`src/rtl/key_pkg.sv`:
```
// Purpose: shared constants for the push-button conditioner (timing defaults, FSM states, key codes).
// Latency: n/a (definitions only).
// Backpressure: n/a (definitions only).
package key_pkg;

    // Default timing at 50 MHz: 10 ms debounce, 500 ms repeat delay, 100 ms repeat period.
    localparam int unsigned DEBOUNCE_CYCLES_DEF = 500000;
    localparam int unsigned REPEAT_DELAY_DEF    = 25000000;
    localparam int unsigned REPEAT_PERIOD_DEF   = 5000000;
    localparam int unsigned CNT_W_DEF           = 25;

    typedef enum logic [1:0] {
        ST_IDLE   = 2'd0,
        ST_HELD   = 2'd1,
        ST_REPEAT = 2'd2
    } key_state_e;

    // Move codes seen by the game controller: {right, left}.
    localparam logic [1:0] KEY_NONE  = 2'b00;
    localparam logic [1:0] KEY_LEFT  = 2'b01;
    localparam logic [1:0] KEY_RIGHT = 2'b10;

endpackage

```
`src/rtl/key_debounce.sv`:
```
// Purpose: one button channel - 2-flop synchroniser, debounce counter, press FSM, optional repeat counter.
// Latency: registered pulse DEBOUNCE_CYCLES+2 edges after the first edge sampling a clean rising btn.
// Backpressure: none; pulses are fire-and-forget single-cycle strobes.
// Ports: clk, rst_n (sync, active-low), btn (raw async level), pulse (1-cycle move strobe), stable (debounced level).
// Build option: KEY_AUTOREPEAT_EN adds the REPEAT state and the rcnt repeat counter.
module key_debounce
    import key_pkg::*;
#(
    parameter int unsigned DEBOUNCE_CYCLES = DEBOUNCE_CYCLES_DEF,
    parameter int unsigned REPEAT_DELAY    = REPEAT_DELAY_DEF,
    parameter int unsigned REPEAT_PERIOD   = REPEAT_PERIOD_DEF,
    parameter int unsigned CNT_W           = CNT_W_DEF
) (
    input  logic clk,
    input  logic rst_n,
    input  logic btn,
    output logic pulse,
    output logic stable
);

    localparam logic [CNT_W-1:0] DB_LAST = CNT_W'(DEBOUNCE_CYCLES - 1);

    logic             sync1_q, sync1_d;
    logic             sync2_q, sync2_d;
    logic             stable_q, stable_d;
    logic             pulse_q, pulse_d;
    logic [CNT_W-1:0] cnt_q, cnt_d;
    key_state_e       state_q, state_d;

`ifdef KEY_AUTOREPEAT_EN
    localparam logic [CNT_W-1:0] RD_LAST = CNT_W'(REPEAT_DELAY - 1);
    localparam logic [CNT_W-1:0] RP_LAST = CNT_W'(REPEAT_PERIOD - 1);
    logic [CNT_W-1:0] rcnt_q, rcnt_d;
`else
    // Repeat timing only matters when auto-repeat is built in.
    logic unused_repeat_cfg;
    assign unused_repeat_cfg = ^{REPEAT_DELAY, REPEAT_PERIOD};
`endif

    // Synchroniser and debounce: any sample equal to the current stable level restarts the count.
    always_comb begin
        sync1_d  = btn;
        sync2_d  = sync1_q;
        cnt_d    = '0;
        stable_d = stable_q;
        if (sync2_q != stable_q) begin
            if (cnt_q == DB_LAST) begin
                stable_d = sync2_q;
            end else begin
                cnt_d = cnt_q + 1'b1;
            end
        end
    end

    // Press FSM. Release is tested first so it wins over a repeat falling in the same cycle.
    always_comb begin
        state_d = state_q;
        pulse_d = 1'b0;
`ifdef KEY_AUTOREPEAT_EN
        rcnt_d  = rcnt_q;
`endif
        case (state_q)
            ST_IDLE: begin
                if (stable_q) begin
                    state_d = ST_HELD;
                    pulse_d = 1'b1;
`ifdef KEY_AUTOREPEAT_EN
                    rcnt_d  = '0;
`endif
                end
            end
            ST_HELD: begin
                if (!stable_q) begin
                    state_d = ST_IDLE;
`ifdef KEY_AUTOREPEAT_EN
                    rcnt_d  = '0;
                end else if (rcnt_q == RD_LAST) begin
                    state_d = ST_REPEAT;
                    pulse_d = 1'b1;
                    rcnt_d  = '0;
                end else begin
                    rcnt_d  = rcnt_q + 1'b1;
`endif
                end
            end
`ifdef KEY_AUTOREPEAT_EN
            ST_REPEAT: begin
                if (!stable_q) begin
                    state_d = ST_IDLE;
                    rcnt_d  = '0;
                end else if (rcnt_q == RP_LAST) begin
                    pulse_d = 1'b1;
                    rcnt_d  = '0;
                end else begin
                    rcnt_d  = rcnt_q + 1'b1;
                end
            end
`endif
            default: state_d = ST_IDLE;
        endcase
    end

    always_ff @(posedge clk) begin
        if (!rst_n) begin
            sync1_q  <= 1'b0;
            sync2_q  <= 1'b0;
            stable_q <= 1'b0;
            pulse_q  <= 1'b0;
            cnt_q    <= '0;
            state_q  <= ST_IDLE;
`ifdef KEY_AUTOREPEAT_EN
            rcnt_q   <= '0;
`endif
        end else begin
            sync1_q  <= sync1_d;
            sync2_q  <= sync2_d;
            stable_q <= stable_d;
            pulse_q  <= pulse_d;
            cnt_q    <= cnt_d;
            state_q  <= state_d;
`ifdef KEY_AUTOREPEAT_EN
            rcnt_q   <= rcnt_d;
`endif
        end
    end

    assign pulse  = pulse_q;
    assign stable = stable_q;

endmodule

```
`src/rtl/key_conditioner.sv`:
```
// Purpose: turns BTNL/BTNR into one-shot {right,left} move pulses plus debounced held levels.
// Latency: key pulse DEBOUNCE_CYCLES+3 edges after the first edge sampling a clean press.
// Backpressure: none; simultaneous left+right requests are dropped rather than queued.
// Ports: clk, rst_n (sync, active-low), btn_l/btn_r (raw async), key[1:0] (registered pulses), held[1:0] (registered levels).
// Build option: KEY_AUTOREPEAT_EN enables auto-repeat pulses while a button is held.
module key_conditioner
    import key_pkg::*;
#(
    parameter int unsigned DEBOUNCE_CYCLES = DEBOUNCE_CYCLES_DEF,
    parameter int unsigned REPEAT_DELAY    = REPEAT_DELAY_DEF,
    parameter int unsigned REPEAT_PERIOD   = REPEAT_PERIOD_DEF,
    parameter int unsigned CNT_W           = CNT_W_DEF
) (
    input  logic       clk,
    input  logic       rst_n,
    input  logic       btn_l,
    input  logic       btn_r,
    output logic [1:0] key,
    output logic [1:0] held
);

    logic       pulse_l, pulse_r;
    logic       stable_l, stable_r;
    logic [1:0] key_q, key_d;
    logic [1:0] held_q, held_d;

    key_debounce #(
        .DEBOUNCE_CYCLES (DEBOUNCE_CYCLES),
        .REPEAT_DELAY    (REPEAT_DELAY),
        .REPEAT_PERIOD   (REPEAT_PERIOD),
        .CNT_W           (CNT_W)
    ) u_left (
        .clk    (clk),
        .rst_n  (rst_n),
        .btn    (btn_l),
        .pulse  (pulse_l),
        .stable (stable_l)
    );

    key_debounce #(
        .DEBOUNCE_CYCLES (DEBOUNCE_CYCLES),
        .REPEAT_DELAY    (REPEAT_DELAY),
        .REPEAT_PERIOD   (REPEAT_PERIOD),
        .CNT_W           (CNT_W)
    ) u_right (
        .clk    (clk),
        .rst_n  (rst_n),
        .btn    (btn_r),
        .pulse  (pulse_r),
        .stable (stable_r)
    );

    // Both directions in one cycle is ambiguous for the game, so neither move is issued.
    always_comb begin
        key_d  = {pulse_r, pulse_l};
        if (pulse_r && pulse_l) begin
            key_d = KEY_NONE;
        end
        held_d = {stable_r, stable_l};
    end

    always_ff @(posedge clk) begin
        if (!rst_n) begin
            key_q  <= KEY_NONE;
            held_q <= 2'b00;
        end else begin
            key_q  <= key_d;
            held_q <= held_d;
        end
    end

    assign key  = key_q;
    assign held = held_q;

endmodule

```
`config.mk`:
```
export PLATFORM = asap7
export DESIGN_NAME = key_conditioner
export DESIGN_NICKNAME = d
export VERILOG_FILES = /design/src/rtl/key_pkg.sv /design/src/rtl/key_debounce.sv /design/src/rtl/key_conditioner.sv
export SDC_FILE = /design/constraint.sdc
export NUM_CORES = 1
export LEC_CHECK = 0
export ABC_AREA = 0
export ABC_CLOCK_PERIOD_IN_PS = 230
export BUFFER_PORTS_ARGS = -buffer_cell BUFx2_ASAP7_75t_R
export CAP_MARGIN = 20
export CORE_UTILIZATION = 45
export CORNER = BC
export CTS_BUF_LIST = BUFx2_ASAP7_75t_R BUFx4_ASAP7_75t_R BUFx8_ASAP7_75t_R
export DETAILED_ROUTE_END_ITERATION = 6
export PLACE_DENSITY = 0.65
export SLEW_MARGIN = 20
export SYNTH_ARGS = -nofsm -noshare
export SYNTH_HDL_FRONTEND = slang
export SYNTH_SLANG_ARGS = --single-unit
```
`constraint.sdc`:
```
# times in ps, capacitances in fF
create_clock -name clk -period 230 [get_ports clk]
set_input_delay 11.5 -clock clk [delete_from_list [all_inputs] [get_ports clk]]
set_output_delay 11.5 -clock clk [all_outputs]
set_load 0.5 [all_outputs]
```
# Yosys cells after proc, flatten, opt, wreduce, memory -nomap -nowiden

Cells that the tools add are included.

Multiply operators: 0
Order comparisons: 0
Shift-type cells: 0
Add/sub/neg operators: 2
Equality and inequality tests: 10
Bitwise logic cells: 3
Mux-type cells: 8
Div/mod/pow operators: 0
Reduce and logical (&&, ||, !) cells: 12

Operators with widths:

| cell                  | count |
|---|---|
| $add 25x1->25 const B | 2 |
| $eq 25x19->1 const B  | 2 |
| $reduce_and 2->1      | 6 |
| $mux 2                | 4 |
| $pmux 2 s2            | 2 |
| $reduce_or 3->1       | 2 |
| $eq 2x1->1 const B    | 2 |
| $logic_not 2->1       | 2 |
| $ne 2x1->1 const B    | 2 |
| $ne 2x2->1 const B    | 2 |
| $not 1->1             | 3 |
| $mux 1                | 2 |
| $ne 1x1->1            | 2 |
| $reduce_or 2->1       | 1 |
| $logic_and 1x1->1     | 1 |

Input port bits: 4
Memory bits (read-only): 0
Logic and storage cells: 49
Bits in latches: 0
Register bits after elaboration: 66
Output and inout port bits: 4
Memories: 0
Memory bits (writable): 0

# Longest topological paths before layout

Word-level depth: 3
Mapped depth: 7
Mapped depth without buffers: 5

# By module

A second synthesis with hierarchy kept.

Cells, all modules: 320
Area, all modules: 44.075 sq um

By module, submodules not included:

| module          | times used | seq. area each (sq um) | area each (sq um) | cells an instance |
|---|---|---|---|---|
| key_debounce    | 2          | 8.748                  | 21.126            | 153 |
| key_conditioner | 1          | 1.166                  | 1.822             | 14 |

# Least setup slack after synthesis

No wires, ideal clock.

Path type: register -> register
Start point: register u_left.cnt_q[0]
End point: register u_left.cnt_q[24]
Cell stages (with the launch flop): 7
Clock period less this slack: 218.6 ps
Required time: 215.1 ps
Buffers on the path: 1
Library setup time: 14.9 ps
Path slack: 11.4 ps
Arrival time: 203.7 ps
Path through: DFFHQNx1 -> OR5x1 -> BUFx6f -> OR4x2 -> OR5x1 -> XOR2x2 -> AND2x4

Longest elaborated chain between the ends: 2
Elaborated cells on any way between the ends: 3
Classes of those cells: add/sub (1); eq/ne (1); reduce/logical (1)

RTL lines:

| what                                                  | line                | text |
|---|---|---|
| start, declared                                       | key_debounce.sv:27  | `logic [CNT_W-1:0] cnt_q, cnt_d;` |
| start signal, assigned                                | key_debounce.sv:119 | `cnt_q <= cnt_d;` |
| branches (longest 2 deep; another with $add 25x1->25) | --                  |  |

Parallel ways; which one is timed is not known.
A chain may end at the register's enable or synchronous reset.

# Worst setup path after layout

Start point: register u_left.cnt_q[4]
End point: register u_left.cnt_q[24]

The elaborated chain is that of the path after synthesis.

==> results.md <==
- Status: finished clean
- Post-CTS Repair Setup Buffers: 0
- Ys Warns: 1
- Fmax: between 4 and 5 GHz
- Final hold violation count: 0
- Worst slew pin tran: approximately 49 ps
- Fin crit period: approximately 220 ps
- Synthesized net count: around 270
- Setup crit start kind: register
- RSZ-0062 raised after global routing: false
- Finished Core Util: approximately 53%
- Max incr delay on CP: approximately 48 ps
- Final Max Tran Viols: 0
- Site Rows: 33
- Final cycle utilization of the critical path: about 94%
- Finished Cell Area: 43.2 um^2
- Crit Path Class: register to register
- Overall track demand over capacity in global routing: between 5 and 6%
- Reg2Reg Launch Point: u_left.cnt_q[4]
- Worst skew pair latency: 45 ps
- Arrival time of the worst setup path: roughly 250 ps
- Min-Delay Startpoint: rst_n
- TritonRoute pass-1 iters: 3
- Die width: approximately 11 um
- TritonCTS buffer count: 9
- Setup Total Neg Slack: 0 ps
- CTS root buf: BUFx2
- Clk pin slew, worst setup/hold paths: about 23 ps
- IO buf count: 7
- Cell Area, Synth: 38.2 um^2
- Largest net degree at the start of global routing: 25
- Max-cap violations: 0
- Fin nets: between 300 and 400
- Vias: roughly 2300
- Synth area leader: DFFHQNx1
- Diodes inserted: 0
- Die Y: 11.2 um
- CTS tree: done
- Power density over cell area: ~15000 mW/mm^2
- Crit. Startpoint: u_left.cnt_q[4]
- Total chip power: between 0.0006 and 0.0007 W
- Final setup viols: 0
- Buf/Inv on CP: 0
- Final hold slack: roughly 3 ps
- Leak Pwr: between 20 and 30 nW
- Full die area: 126 um^2
- Cells after synthesis: approximately 270
- Total wire length: roughly 530 um
- Worst Path Max Fanout: 7
- Most common cell on crit path: OR5x1
- Vias in the first global route: ~2200
- Clock tree skew after final layout: just under 4 ps
- CTS Buffer Depth: 2
- Dpl cell area: between 40 and 50 um^2
- H-Tree Depth: 3
- Crit path max-delay cell type: OR5x1
- Sink Count: 64
- Post-route ant nets: 0
- Top cells by area, synth: DFFHQNx1 (49%), AND3x1 (8.5%), NAND2x1 (6.6%)
- Share of the synthesized area in the top cell type: between 40% and 50%
- Area Overhead vs Synth: 13.0%
- Req. time, crit path: ~270 ps
- RD Place Congestion: between 0.5 and 0.6
- Avg Cell Area, Syn: 0.142 um^2
- #FFs+latches synth: 64
- Layout cell share with drive strength beyond 1: roughly 34%
- Min-Delay Path Class: primary input to register
- Max_slew headroom: 84.8%
- Vias per std cell: approximately 6.2
- Placeable Area: just over 80 um^2
- Wire per inst: roughly 1.4 um
- # IOs: 8
- Crit path max-delay family: simple AND/OR/NAND/NOR gates
- 1st-iter DRT viols: 66
- GRT overflow: 0
- Synth cell types: 25
- HPWL Detailed: 368 um
- Worst vdd ir: around 4.2 mV
- Residual DRC: 0
- Initial core utilization: between 40% and 50%
- CP cell instances: OR5x1 -> OR4x2 -> OR5x1 -> XOR2x2 -> AND2x4
- First-pass GRT wire length: ~910 um
- Register area share after synthesis: roughly half
- Critical Path Sink Type: register
==> state kept, by name, indices dropped and copies added, names as in the netlist <==
name,flops
u_left.pulse,1
u_left.sync1_q,1
u_right.sync2_q,1
u_right.state_q,1
u_right.sync1_q,1
u_left.stable,1
u_right.pulse,1
held,2
key,2
u_left.sync2_q,1
u_right.cnt_q,25
u_right.stable,1
u_left.cnt_q,25
u_left.state_q,1
==> tightest hold or removal path: cells and delay by family <==
kind | cells | cell delay (ps)
AND/OR/NAND/NOR | 1 | 15
buffers and inverters | 2 | 33
==> Yosys cell counts, drive strengths merged <==
cell,n
DFFHQN,64
AND3,38
NAND2,29
AND2,22
INV,17
OR3,16
XOR2,14
OR2,13
OR4,12
OAI21,10
BUF,8
OR5,7
AND4,6
AND5,4
NOR2,3
OA211,3
OA21,2
NOR3,1
==> layout make-up <==
class / count / area [um^2]
fill: 423 / 38.6
sequential: 64 / 18.7
multi-input combinational: 180 / 18.1
timing repair buffer: 33 / 2.68
tap: 66 / 1.92
clock buffer: 11 / 0.802
inverter: 17 / 0.744
clock inverter: 4 / 0.262
==> per-layer routing <==
metal / vias to the layer above / track usage (%) / wire length (um)
M1: 998 / - / -
M2: 1257 / 12.3 / 235
M4: 13 / 2.23 / 21
M6: 0 / 0 / 0
M7: - / 0 / 0
M3: 55 / 10.6 / 255
M5: 0 / 1.74 / 12
==> metrics by stage <==
stage          instances  setup WS (ps)
2_1_floorplan        269           11.3
3_3_place_gp         353           13.4
3_5_place_dp         353           11.7
4_1_cts              375           13.6
5_1_grt              375           10.0
6_report             375           12.8
==> cells by family (layout without fill, tap and decap cells) <==
family | count (synthesis) | count (layout) | synth area share (%)
buf+inv | 25 | 65 | 3.74
xor+xnor | 14 | 14 | 5.88
flops | 64 | 64 | 48.8
compound gates | 15 | 15 | 4.50
simple gates | 151 | 151 | 37.0
==> timing repair <==
item | CTS | global route
hold endpoints to repair | 13 | 0
hold buffers | 7 | 0
resized for setup | 0 | 0
==> power breakdown <==
group / internal, W / total [W] / switching, W
clock: 0.0000696 / 0.000215 / 0.000146
sequential: 0.000417 / 0.000418 / 0.000000877
combinational: 0.00000704 / 0.0000140 / 0.00000690
total: 0.000494 / 0.000647 / 0.000153
==> layout by cell type (no fill, tap or decap), drive strengths merged <==
cell and instances:
AND3 38, NOR2 3, OR4 12, OR2 13, OR3 16, OR5 7, OA21 2, NAND2 29
OA211 3, AND5 4, AND2 22, XOR2 14, INV 21, BUF 44, NOR3 1, DFFHQN 64
AND4 6, OAI21 10
==> worst paths after layout <==
check / end / slack [ps] / cells past startpoint
worst max-delay path: u_left.cnt_q[24] / 13 / 5
worst max register to register: u_left.cnt_q[24] / 13 / 5
worst min register to register: u_right.pulse / 29 / 1
worst min-delay path: u_right.cnt_q[3] / 3 / 3
(Power assumes the default switching activity.)
